File: config.mk
export PLATFORM = ihp-sg13g2
export DESIGN_NAME = keypad_scan_ctrl
export DESIGN_NICKNAME = d
export VERILOG_FILES = /design/src/rtl/keypad_pkg.sv /design/src/rtl/row_sync.sv /design/src/rtl/keypad_scan_ctrl.sv
export SDC_FILE = /design/constraint.sdc
export NUM_CORES = 1
export LEC_CHECK = 0
export BUFFER_PORTS_ARGS = -buffer_cell sg13g2_buf_2
export CAP_MARGIN = 20
export CORE_ASPECT_RATIO = 0.8
export CORE_MARGIN = 25
export CORE_UTILIZATION = 40
export CTS_CLUSTER_SIZE = 5
export DETAILED_ROUTE_END_ITERATION = 8
export GPL_ROUTABILITY_DRIVEN = 0
export SYNTH_ARGS = -nofsm -noshare
export SYNTH_HDL_FRONTEND = slang
export SYNTH_SLANG_ARGS = --single-unit
export TNS_END_PERCENT = 1
File: constraint.sdc
create_clock -name clk -period 1.54 [get_ports clk]
set_clock_uncertainty 0.05 [all_clocks]
set_input_delay 0.154 -clock clk [delete_from_list [all_inputs] [get_ports clk]]
set_output_delay 0.154 -clock clk [all_outputs]
set_load 0.01 [all_outputs]
File: src/rtl/keypad_pkg.sv
// Shared types and constants for the 4x4 keypad scanner.
// The KEYPAD_AUTOREPEAT_EN build uses the repeat multipliers below.
package keypad_pkg;

    typedef enum logic [1:0] {
        SCAN     = 2'd0,
        DEBOUNCE = 2'd1,
        RELEASE  = 2'd2
    } kp_state_e;

    typedef logic [3:0] key_code_t;

    localparam logic [3:0] COL_RESET         = 4'b1110;
    localparam int         REPEAT_FIRST_MULT = 8;
    localparam int         REPEAT_NEXT_MULT  = 2;

    function automatic logic one_low(input logic [3:0] rows);
        case (rows)
            4'b1110, 4'b1101, 4'b1011, 4'b0111: one_low = 1'b1;
            default:                            one_low = 1'b0;
        endcase
    endfunction

    function automatic logic [1:0] low_row_idx(input logic [3:0] rows);
        case (rows)
            4'b1110: low_row_idx = 2'd0;
            4'b1101: low_row_idx = 2'd1;
            4'b1011: low_row_idx = 2'd2;
            4'b0111: low_row_idx = 2'd3;
            default: low_row_idx = 2'd0;
        endcase
    endfunction

endpackage

File: src/rtl/row_sync.sv
// Two-flop synchronizer for the asynchronous, pulled-up keypad rows.
module row_sync (
    input  logic       clk,
    input  logic       rst,
    input  logic [3:0] d,
    output logic [3:0] q
);
    logic [3:0] meta_r;
    logic [3:0] sync_r;

    // Two-stage capture; idle (pulled-up) rows read as all ones after reset.
    always_ff @(posedge clk or negedge rst) begin
        if (!rst) begin
            meta_r <= 4'b1111;
            sync_r <= 4'b1111;
        end else begin
            meta_r <= d;
            sync_r <= meta_r;
        end
    end

    assign q = sync_r;
endmodule

File: src/rtl/keypad_scan_ctrl.sv
// 4x4 keypad scanner: column rotation, debounce, release tracking and a
// held-until-ack key event. Define KEYPAD_AUTOREPEAT_EN for held-key repeat.
module keypad_scan_ctrl
    import keypad_pkg::*;
#(
    parameter int SCAN_TICKS   = 10000,
    parameter int STABLE_SCANS = 4
) (
    input  logic       clk,
    input  logic       rst,
    input  logic [3:0] row_in,
    output logic [3:0] col_out,
    output key_code_t  key_code,
    output logic       key_valid,
    input  logic       key_ack,
    output logic       key_pressed,
    output logic       overrun
);
    localparam int SLOT_W = (SCAN_TICKS > 1) ? $clog2(SCAN_TICKS) : 1;
    localparam int CNT_W  = $clog2(STABLE_SCANS + 1);
    localparam logic [SLOT_W-1:0] SLOT_LAST = SLOT_W'(SCAN_TICKS - 1);
    localparam logic [CNT_W-1:0]  CNT_LAST  = CNT_W'(STABLE_SCANS - 1);

    kp_state_e         state_r, state_s;
    logic [SLOT_W-1:0] slot_cnt_r;
    logic [1:0]        col_idx_r, col_idx_s;
    logic [1:0]        cand_row_r, cand_row_s;
    logic [CNT_W-1:0]  match_cnt_r, match_cnt_s;
    logic [3:0]        rows_s, cand_rows_s, col_out_r;
    logic              sample_s, accept_s, release_s, event_s;
    key_code_t         key_code_r;
    logic              key_valid_r, key_pressed_r, overrun_r;

    row_sync u_row_sync (.clk(clk), .rst(rst), .d(row_in), .q(rows_s));

    assign sample_s    = (slot_cnt_r == SLOT_LAST);
    assign cand_rows_s = ~(4'b0001 << cand_row_r);

    // Slot timer; its last count is the single sample point of each slot.
    always_ff @(posedge clk or negedge rst) begin
        if (!rst)          slot_cnt_r <= '0;
        else if (sample_s) slot_cnt_r <= '0;
        else               slot_cnt_r <= slot_cnt_r + SLOT_W'(1);
    end

    // Scan/debounce/release decisions; the column only moves when a slot is abandoned.
    always_comb begin
        state_s     = state_r;
        col_idx_s   = col_idx_r;
        cand_row_s  = cand_row_r;
        match_cnt_s = match_cnt_r;
        accept_s    = 1'b0;
        release_s   = 1'b0;
        if (sample_s) begin
            case (state_r)
                SCAN: begin
                    if (one_low(rows_s)) begin
                        cand_row_s  = low_row_idx(rows_s);
                        match_cnt_s = CNT_W'(1);
                        state_s     = DEBOUNCE;
                    end else begin
                        col_idx_s = col_idx_r + 2'd1;
                    end
                end
                DEBOUNCE: begin
                    if (rows_s != cand_rows_s) begin
                        state_s   = SCAN;
                        col_idx_s = col_idx_r + 2'd1;
                    end else if (match_cnt_r >= CNT_LAST) begin
                        accept_s    = 1'b1;
                        match_cnt_s = '0;
                        state_s     = RELEASE;
                    end else begin
                        match_cnt_s = match_cnt_r + CNT_W'(1);
                    end
                end
                RELEASE: begin
                    if (rows_s != 4'b1111) begin
                        match_cnt_s = '0;
                    end else if (match_cnt_r >= CNT_LAST) begin
                        release_s   = 1'b1;
                        match_cnt_s = '0;
                        state_s     = SCAN;
                        col_idx_s   = col_idx_r + 2'd1;
                    end else begin
                        match_cnt_s = match_cnt_r + CNT_W'(1);
                    end
                end
                default: begin
                    state_s     = SCAN;
                    match_cnt_s = '0;
                end
            endcase
        end else begin
            state_s = state_r;
        end
    end

`ifdef KEYPAD_AUTOREPEAT_EN
    localparam int RPT_W = $clog2(REPEAT_FIRST_MULT * STABLE_SCANS + 1);
    localparam logic [RPT_W-1:0] RPT_FIRST_LAST = RPT_W'(REPEAT_FIRST_MULT * STABLE_SCANS - 1);
    localparam logic [RPT_W-1:0] RPT_NEXT_LAST  = RPT_W'(REPEAT_NEXT_MULT * STABLE_SCANS - 1);

    logic [RPT_W-1:0] rpt_cnt_r, rpt_cnt_s;
    logic             rpt_fast_r, rpt_fast_s, repeat_s;

    // Repeat timer: counts consecutive held samples; any break restarts the long delay.
    always_comb begin
        rpt_cnt_s  = rpt_cnt_r;
        rpt_fast_s = rpt_fast_r;
        repeat_s   = 1'b0;
        if (sample_s && state_r == RELEASE && rows_s == cand_rows_s) begin
            if (rpt_cnt_r >= (rpt_fast_r ? RPT_NEXT_LAST : RPT_FIRST_LAST)) begin
                repeat_s   = 1'b1;
                rpt_cnt_s  = '0;
                rpt_fast_s = 1'b1;
            end else begin
                rpt_cnt_s = rpt_cnt_r + RPT_W'(1);
            end
        end else if (sample_s || state_r != RELEASE) begin
            rpt_cnt_s  = '0;
            rpt_fast_s = 1'b0;
        end else begin
            rpt_cnt_s = rpt_cnt_r;
        end
    end

    // Repeat timer registers.
    always_ff @(posedge clk or negedge rst) begin
        if (!rst) begin
            rpt_cnt_r  <= '0;
            rpt_fast_r <= 1'b0;
        end else begin
            rpt_cnt_r  <= rpt_cnt_s;
            rpt_fast_r <= rpt_fast_s;
        end
    end

    assign event_s = accept_s | repeat_s;
`else
    assign event_s = accept_s;
`endif

    // FSM, column and candidate registers.
    always_ff @(posedge clk or negedge rst) begin
        if (!rst) begin
            state_r     <= SCAN;
            col_idx_r   <= 2'd0;
            col_out_r   <= COL_RESET;
            cand_row_r  <= 2'd0;
            match_cnt_r <= '0;
        end else begin
            state_r     <= state_s;
            col_idx_r   <= col_idx_s;
            col_out_r   <= ~(4'b0001 << col_idx_s);
            cand_row_r  <= cand_row_s;
            match_cnt_r <= match_cnt_s;
        end
    end

    // Key event handshake: an ack on the acceptance cycle frees the slot for the new code.
    always_ff @(posedge clk or negedge rst) begin
        if (!rst) begin
            key_code_r    <= 4'h0;
            key_valid_r   <= 1'b0;
            key_pressed_r <= 1'b0;
            overrun_r     <= 1'b0;
        end else begin
            if (event_s && (!key_valid_r || key_ack)) begin
                key_code_r  <= {col_idx_r, cand_row_r};
                key_valid_r <= 1'b1;
            end else if (event_s) begin
                overrun_r <= 1'b1;
            end else if (key_ack) begin
                key_valid_r <= 1'b0;
            end else begin
                key_valid_r <= key_valid_r;
            end
            if (event_s)        key_pressed_r <= 1'b1;
            else if (release_s) key_pressed_r <= 1'b0;
            else                key_pressed_r <= key_pressed_r;
        end
    end

    assign col_out     = col_out_r;
    assign key_code    = key_code_r;
    assign key_valid   = key_valid_r;
    assign key_pressed = key_pressed_r;
    assign overrun     = overrun_r;
endmodule

Yosys cells after proc, flatten, opt, wreduce, memory -nomap -nowiden
Cells that the tools add are included.
Word-level totals
  register bits: 42
  input bits: 7
  output and inout port bits: 11
  word-level logic and storage cells: 82
Operators by class
  $add $sub $neg: 3
  magnitude comparators: 1
  equality and inequality tests: 15
  shift-type cells: 2
  mux-type cells: 34
  bitwise logic cells: 3
  reductions and logical operators: 12
Operators by type and width (count)
  2-to-1 mux 2 bit: 10
  one-hot mux 2 bit (3 select lines): 3
  2-to-1 mux 1 bit: 15
  adder 14 x 1 -> 14 bit (second input constant): 1
  equality test 14 bit (second input constant): 1
  2-to-1 mux 14 bit: 1
  equality test 4 bit (second input constant): 3
  2-to-1 mux 3 bit: 4
  one-hot mux 3 bit (3 select lines): 1
  != test 2 bit (second input constant): 4
  NOT 4 bit: 2
  left shift 1 x 2 -> 4 bit (first input constant): 2
  AND reduction 3 bit: 2
  AND reduction 5 bit: 1
  equality test 4 x 3 -> 1 bit (second input constant): 1
  != test 4 bit: 1
  != test 4 bit (second input constant): 1
  AND reduction 2 bit: 2
  nonzero test 2 bit: 2
  OR reduction 4 bit: 1
  adder 3 x 1 -> 3 bit (second input constant): 1
  greater-or-equal comparator 3 x 2 -> 1 bit (second input constant): 1
  != test 3 bit (second input constant): 1
  adder 2 x 1 -> 2 bit (second input constant): 1
  8 further kinds: 8

Longest topological paths before layout
Gate-level depths: netlist of the first run.
  depth after elaboration: 10
  depth in mapped cells: 7
  gate-level depth less buffers: 6

Cells and area by module
From an unflattened synthesis of the first run, not the netlist that was laid out.
Unflattened totals
  cell total of the unflattened synthesis: 175
  area, all modules: 3356.5 sq um
Modules (own cells, without submodules)
  keypad_scan_ctrl: times used 1, cells each 159, area an instance 2906.6 sq um, seq. area each 1616.6 sq um
  row_sync: times used 1, cells each 16, area an instance 450.0 sq um, seq. area each 391.9 sq um

Worst setup path before layout of the first run
No wires, ideal clock.
  kind: reg2reg
  from: register u_row_sync.sync_r[3], in the netlist u_row_sync.q[3]
  to: register key_code_r[0], in the netlist key_code[0]
  setup time: 118 ps
  arrival time: 1181 ps
  data required time: 1372 ps
  path slack: 190 ps
  cell stages (with the launch flop): 7
  path buffers: 0
  period minus slack after synthesis: 1350 ps
  cell sequence: dfrbpq_1 nor2b_1 a22oi_1 or4_2 a21oi_2 nand4_1 mux2_1
On the way
  word-level cells in the longest chain between the ends: 5
RTL lines
  from (decl): RTL line row_sync.sv:9  | logic [3:0] sync_r;
  from (signal assigned): RTL line row_sync.sv:18  | sync_r <= meta_r;
  != test 4 bit: RTL line keypad_scan_ctrl.sv:66  | if (rows_s != cand_rows_s) begin
  2-to-1 mux 1 bit: RTL line keypad_scan_ctrl.sv:66
  2-to-1 mux 1 bit: RTL line keypad_scan_ctrl.sv:55  | case (state_r)
  2-to-1 mux 1 bit: RTL line keypad_scan_ctrl.sv:54  | if (sample_s) begin
  logical AND 1 bit: RTL line keypad_scan_ctrl.sv:169  | if (event_s && (!key_valid_r || key_ack)) begin
  to (signal assigned): RTL line keypad_scan_ctrl.sv:170  | key_code_r <= {col_idx_r, cand_row_r};
  to (decl): RTL line keypad_scan_ctrl.sv:31  | key_code_t key_code_r;
Every way passes these cells.
A chain may end at the register's enable or synchronous reset.

Final worst setup path of the first run
  from: register u_row_sync.sync_r[1], in the netlist u_row_sync.q[1]
  to: register col_out_r[2], in the netlist col_out[2]
On the way
  word-level cells in the longest chain between the ends: 10
RTL lines
  equality test 4 x 3 -> 1 bit / equality test 4 bit (equally long branches): RTL line keypad_pkg.sv:18  | case (rows)
  OR reduction 4 bit: RTL line keypad_pkg.sv:18
  2-to-1 mux 1 bit: RTL line keypad_pkg.sv:18
  2-to-1 mux 1 bit: RTL line keypad_scan_ctrl.sv:55
  2-to-1 mux 1 bit: RTL line keypad_scan_ctrl.sv:54
  2-to-1 mux 2 bit: RTL line keypad_scan_ctrl.sv:57  | if (one_low(rows_s)) begin
  one-hot mux 2 bit (3 select lines) (*): RTL line keypad_scan_ctrl.sv:55
  2-to-1 mux 2 bit (*): RTL line keypad_scan_ctrl.sv:54
  left shift 1 x 2 -> 4 bit (*): RTL line keypad_scan_ctrl.sv:155  | col_out_r <= ~(4'b0001 << col_idx_s);
  NOT 4 bit (*): RTL line keypad_scan_ctrl.sv:155
  to (signal assigned): RTL line keypad_scan_ctrl.sv:155
  to (decl): RTL line keypad_scan_ctrl.sv:29  | logic [3:0] rows_s, cand_rows_s, col_out_r;
Mark *: on every way between the ends. The rest lies on a longest branch, timed or not. The select of a mux whose other input is x is not followed.

==> results of run 1 <==
## per-layer routing
layer   GRT usage, %  vias up  routed length [um]
Metal5             0        -                  31
Metal1             -      785                   -
Metal3          5.87       27                2310
Metal4             0        4                 107
Metal2          8.98      632                2670
## through the flow
step / hold slack (ps) / utilization, % / std cells / cell area, um^2 / setup WS, ps
global route: 84.3 / 45.5 / 242 / 4010 / 31.0
detailed placement: 134 / 42.6 / 219 / 3750 / 106
finish: 90.3 / 45.5 / 242 / 4010 / 139
global placement: 135 / 42.6 / 219 / 3750 / 173
CTS: 89.4 / 45.2 / 239 / 3990 / 74.1
floorplan: 134 / - / 193 / 3660 / 190
## sequential cells by signal (all words and copies together), names as in the netlist
register,count
key_pressed,1
key_code,4
u_row_sync.meta_r,4
col_idx_r,2
col_out,4
overrun,1
match_cnt_r,2
u_row_sync.q,4
cand_row_r,2
slot_cnt_r,14
key_valid,1
state_r,2
## worst max-delay path: cells and delay by family (launching register included)
| kind | cells | cell delay [ps] |
|---|---|---|
| AOI/OAI and AO/OA | 3 | 470 |
| buffers and inverters | 1 | 140 |
| DFF | 1 | 230 |
| and+or+nand+nor | 2 | 410 |
## worst max path at each step
stage	cells past startpoint	from	to
after floorplan	6	u_row_sync.q[3]$_DFF_PN1_	key_code[0]$_DFFE_PN0P_
after global placement	8	u_row_sync.q[3]$_DFF_PN1_	key_code[2]$_DFFE_PN0P_
after detailed placement	8	u_row_sync.q[3]$_DFF_PN1_	key_code[2]$_DFFE_PN0P_
after CTS	8	u_row_sync.q[3]$_DFF_PN1_	key_code[2]$_DFFE_PN0P_
after global routing	7	u_row_sync.q[1]$_DFF_PN1_	col_idx_r[1]$_DFF_PN0_
final	6	u_row_sync.q[1]$_DFF_PN1_	col_out[2]$_DFF_PN1_
## final cells by class
| class | instances | area [um^2] |
|---|---|---|
| multi-input combinational | 126 | 1370 |
| clock buffer | 9 | 131 |
| timing repair buffer | 41 | 370 |
| clock inverter | 7 | 38.1 |
| fill | 537 | 4810 |
| inverter | 18 | 98.0 |
| sequential | 41 | 2010 |
## power by group through the flow
stage                      logic, W  clock network (W)  registers, W
after floorplan           0.0000414                  0       0.00145
after global placement    0.0000497                  0       0.00145
after detailed placement  0.0000507                  0       0.00145
after CTS                 0.0000568           0.000478       0.00143
after global routing      0.0000629           0.000526       0.00143
final                     0.0000564           0.000467       0.00143
## logic make-up (layout without fill, tap and decap cells)
logic type | Yosys count | in the layout
compound gates | 26 | 26
mux | 6 | 6
flops | 41 | 41
simple gates | 76 | 76
buf+inv | 26 | 75
xor+xnor | 18 | 18
## Yosys cell counts
| library cell | n |
|---|---|
| nor4_2 | 2 |
| nand4_1 | 6 |
| nor2_2 | 1 |
| buf_16 | 3 |
| a22oi_1 | 2 |
| xnor2_1 | 12 |
| nor2b_2 | 1 |
| nand3_1 | 11 |
| nand3b_1 | 1 |
| a21oi_1 | 5 |
| mux2_1 | 6 |
| buf_1 | 2 |
| nand2_1 | 13 |
| nor2_1 | 9 |
| nand2b_1 | 3 |
| a21oi_2 | 1 |
| or2_1 | 3 |
| o21ai_1 | 16 |
| nor3_1 | 6 |
| buf_4 | 1 |
| nor4_1 | 4 |
| or4_2 | 1 |
| a21o_1 | 1 |
| and4_1 | 4 |
| buf_2 | 2 |
| xor2_1 | 6 |
| and3_1 | 1 |
| a221oi_1 | 1 |
| dfrbpq_1 | 41 |
| and2_1 | 4 |
| and4_2 | 1 |
| nor2b_1 | 5 |
| inv_1 | 18 |
## cell usage in the layout, fill, tap and decap left out, types with 3 or more instances in the layout
master | Yosys | layout
dfrbpq_1 | 41 | 41
inv_1 | 18 | 25
buf_2 | 2 | 20
buf_1 | 2 | 17
o21ai_1 | 16 | 16
nand2_1 | 13 | 13
xnor2_1 | 12 | 12
nand3_1 | 11 | 11
nor2_1 | 9 | 9
buf_4 | 1 | 9
nor3_1 | 6 | 6
xor2_1 | 6 | 6
nand4_1 | 6 | 6
mux2_1 | 6 | 6
nor2b_1 | 5 | 5
a21oi_1 | 5 | 5
and2_1 | 4 | 4
nor4_1 | 4 | 4
and4_1 | 4 | 4
dlygate4sd3_1 | 0 | 4
or2_1 | 3 | 3
nand2b_1 | 3 | 3
## timing repair
item                       4_1_cts  5_1_grt
hold endpoints to repair         4        0
setup buffers                    0        3
setup endpoints to repair        0        9
gates resized for setup          0        1
hold buffers                     4        0
==> flow_summary.toml, run 1 <==
[power]
p_leak_nw = 316
power_frac_seq_pct = 73.2
sw_frac_of_total_pct = 14.1
power_switching_w = 0.000275
power.total_w = 0.00195
irDropWorstVdd_v = 0.00488
p_comb_share_pct = 2.9
power_density_mw_per_mm2 = 487
internal-power_w = 0.00168
pwr-share-clk_pct = 23.9

[yosys]
yosysTopAreaCellShare_pct = 54.9
yosys_warnings = 1
ys_ff_latch = 41
synthSimpleGateAreaFrac_pct = 20.3
avgSynthCellArea_um2 = 18.9
syn-num-nets = 200
synth-compound-area-share_pct = 6.95
synthCells = 193
yosysUniqueCellTypes = 33
synth_seq_area_share_pct = 54.9
synth_comb_area_leader = "simple AND/OR/NAND/NOR gates"
synth_top_area_cell = "dfrbpq_1"
synth_area_leaders = "dfrbpq_1 55%, xnor2_1 4.8%, o21ai_1 4.0%, buf_16 3.7%, mux2_1 3.0%"
synth-xor-area-share_pct = 7.15
syn-cell-area_mm2 = 0.00366
synthMuxAreaShare_pct = 2.98

[cts]
cts.clk_slew.worst_paths_ps = 40
ctsLongestPathBuffers = 2
htree_levels = 3
cts_tree = "done"
cts_root_buf = "buf_4"
clock_latency_ps = 240
numCtsBuffers = 9
clock-sinks = 41

[timing]
drv_fanout = 0
grt_setup_unrepaired = "false"
hold_viol = 0
final-max-slew-violation-count = 0
finalSetupTns_ps = 0
max_slew_margin_pct = 89.3
setup_viol = 0
layout_min_cycle_time_ps = 1400
fmax_mhz = 714
fin_crit_sh_pct = 91.0
worst_pin_slew_ps = 268

[placed_design]
place_hpwl_um = 3840
portBuffers = 17

[critical_path]
arrival_ps = 1470
cp-start-kind = "register"
r2r_cells = 6
cp_slowest_stage_delay_ps = 240
crit_chain = "buf_2, nor4_2, nand3_1, o21ai_1, o21ai_1, a21o_1"
crit_type = "register to register"
worstPathMaxFanout = 7
slowest_stage = "nor4_2"
r2r-start = "u_row_sync.q[1]$_DFF_PN1_"
r2r_end = "col_out[2]$_DFF_PN1_"
rrSetupSlack_ps = 140
required_ps = 1610
end_kind = "register"
crit_top_cell = "o21ai_1"

[detailed_routing]
routed-via-count = 1448
finalWirelength_um = 5120
ant_nets = 0
drtPass1Iterations = 4
first_iter_violations = 44
route.detailed.drc = 0
avgRoutedWirePerCell_um = 21.2
via_per_inst = 5.98

[floorplanning]
dieArea_mm2 = 0.0213
die_y_um = 136
initial_core_util_pct = 41.4
rows = 22
num_tap_cells = 0
core_area_mm2 = 0.00882
die_x_um = 157
ios = 18

[run_status]
status = "complete, no violations"

[job]
cap_viol_max_count = 0

[global_routing]
grt.total_usage_pct = 3.62
grt_pass1_vias = 1456
antenna_found_initial = 0
grt_overflow = 0
grt_start_max_net_pins = 9
grt_first_pass_wirelength_um = 8430

[finish]
syn_to_final_growth_pct = 9.73
drive_above_1_share_pct = 14.9
num_antenna_cells = 0
layout.nets = 244

[hold_path]
hp-class = "input pin to async pin"
Note: power is estimated with default switching activity, not from simulation.
==> run 2, diff against run 1 <==
Settings changed: CORE_MARGIN 25 to not set, SLEW_MARGIN set to 20.
==> flow_summary.toml, run 2 (synthesis gave the netlist of run 1 again) <==
[run_status]
status = "complete, no violations"

[power]
pwr-share-clk_pct = 23.7
internal-power_w = 0.00168
irDropWorstVdd_v = 0.00501
p_leak_nw = 321
power_density_mw_per_mm2 = 489
power_frac_seq_pct = 73.4
sw_frac_of_total_pct = 13.9
power_switching_w = 0.000271
p_comb_share_pct = 3.0

[detailed_routing]
first_iter_violations = 71
metal2Wirelength_um = 2510
drtPass1Iterations = 4
routed-via-count = 1388
ant_nets = 0
wl_metal3_um = 2350
dr_wl_metal4_um = 65
finalWirelength_um = 4930
via_per_inst = 5.86
avgRoutedWirePerCell_um = 20.8
route.detailed.drc = 0

[floorplanning]
core_area_mm2 = 0.00886
die_y_um = 121
rows = 22
initial_core_util_pct = 41.3
die_x_um = 142
num_tap_cells = 0
dieArea_mm2 = 0.0171
ios = 18

[finish]
syn_to_final_growth_pct = 9.13
finalInstanceArea_mm2 = 0.00399
final_common_cell = "dfrbpq_1"
largest_reg_flops = 14
drive_above_1_share_pct = 15.2
regMostFlops = "slot_cnt_r"
layout.nets = 239
multi_input_area_mm2 = 0.00137
num_antenna_cells = 0
fillCellCount = 544
regArea_mm2 = 0.00201
final_cell_mix = "41 x dfrbpq_1, 25 x inv_1, 18 x buf_2"

[timing]
max_slew_margin_pct = 90.1
final-max-slew-violation-count = 0
grt_setup_unrepaired = "false"
drv_fanout = 0
layout_min_cycle_time_ps = 1410
fmax_mhz = 708
finalSetupTns_ps = 0
hold_viol = 0
fin_crit_sh_pct = 91.7
setup_viol = 0
worst_pin_slew_ps = 248

[cts]
clock-sinks = 41
numCtsBuffers = 9
cts_root_buf = "buf_4"
ctsLongestPathBuffers = 2
clock_latency_ps = 230
htree_levels = 3
cts.clk_slew.worst_paths_ps = 40
cts_tree = "done"

[critical_path]
end_kind = "register"
crit_type = "register to register"
worstPathMaxFanout = 8
r2r-start = "u_row_sync.q[3]$_DFF_PN1_"
r2r_cells = 8
required_ps = 1600
r2r_end = "col_out[0]$_DFF_PN0_"
arrival_ps = 1470
rrSetupSlack_ps = 130
cp-start-kind = "register"

[global_routing]
grt_pass1_vias = 1476
grtUsagemetal4_pct = 0
grt_overflow = 0
grtUsagemetal3_pct = 8.05
grt.total_usage_pct = 4.53
antenna_found_initial = 0
grt_use_metal2_pct = 10.3
grt_start_max_net_pins = 9
grt_first_pass_wirelength_um = 8440
grt.busiest_layer = "Metal2"

[hold_path]
hp-class = "input pin to async pin"

[job]
cap_viol_max_count = 0

[placed_design]
place_hpwl_um = 3710
portBuffers = 17
place_area_mm2 = 0.00375
-- run 2: cell count changes in the layout (fill, tap and decap cells not counted), sizes merged --
cell | previous run | this run
buf | 46 | 41
-- run 2: worst max-delay path by stage --
stage	from	end	slack (ps)	cells after the start
after detailed placement	u_row_sync.q[3]$_DFF_PN1_	key_code[2]$_DFFE_PN0P_	140	8
final	u_row_sync.q[3]$_DFF_PN1_	col_out[0]$_DFF_PN0_	130	8
after CTS	u_row_sync.q[3]$_DFF_PN1_	key_code[2]$_DFFE_PN0P_	120	8
after global routing	u_row_sync.q[3]$_DFF_PN1_	col_out[2]$_DFF_PN1_	6	7
after floorplan	u_row_sync.q[3]$_DFF_PN1_	key_code[0]$_DFFE_PN0P_	190	6
after global placement	u_row_sync.q[1]$_DFF_PN1_	col_out[2]$_DFF_PN1_	130	6
-- run 2: power by group through the flow --
stage                     clock, W  combinational [W]  sequential, W
after CTS                 0.000482          0.0000585        0.00143
after detailed placement         0          0.0000520        0.00145
after global placement           0          0.0000516        0.00145
after global routing      0.000526          0.0000647        0.00143
after floorplan                  0          0.0000414        0.00145
final                     0.000462          0.0000579        0.00143
-- run 2: layer usage --
metal,share of wire (%),up-vias
Metal3,48,14
Metal4,1.3,0
Metal5,0,-
Metal2,51,595
Metal1,-,779
-- run 2: through the flow --
stage	setup WS (ps)	hold WS, ps	total power [W]	util, %	std cells
after floorplan	190	134	0.00149	-	193
after CTS	125	101	0.00197	44.9	236
after global routing	6.09	90.8	0.00202	45.0	237
after global placement	130	135	0.00150	42.3	216
after detailed placement	136	134	0.00150	42.3	216
final	128	108	0.00195	45.0	237
-- run 2: final cells by class --
cell class	count	area share (%)
clock buffers	9	3.27
clock inverters	7	0.955
inverters	18	2.46
multi-input cells	126	34.3
flip-flops and latches	41	50.3
repair buffers	36	8.69
-- run 2: what timing repair did --
action,CTS,global route
endpoints found under the setup margin,0,2
setup buffers,0,1
resized for setup,0,1
endpoints found under the hold margin,4,0
hold buffers,4,0
-- run 2: critical path, cell delays in order (launching register included) --
cell      delay (ps)
dfrbpq_1         220
buf_1            190
nand2b_1         120
nor4_1            50
a221oi_1         170
nand4_1          250
buf_1            120
o21ai_1           80
o21ai_1           60
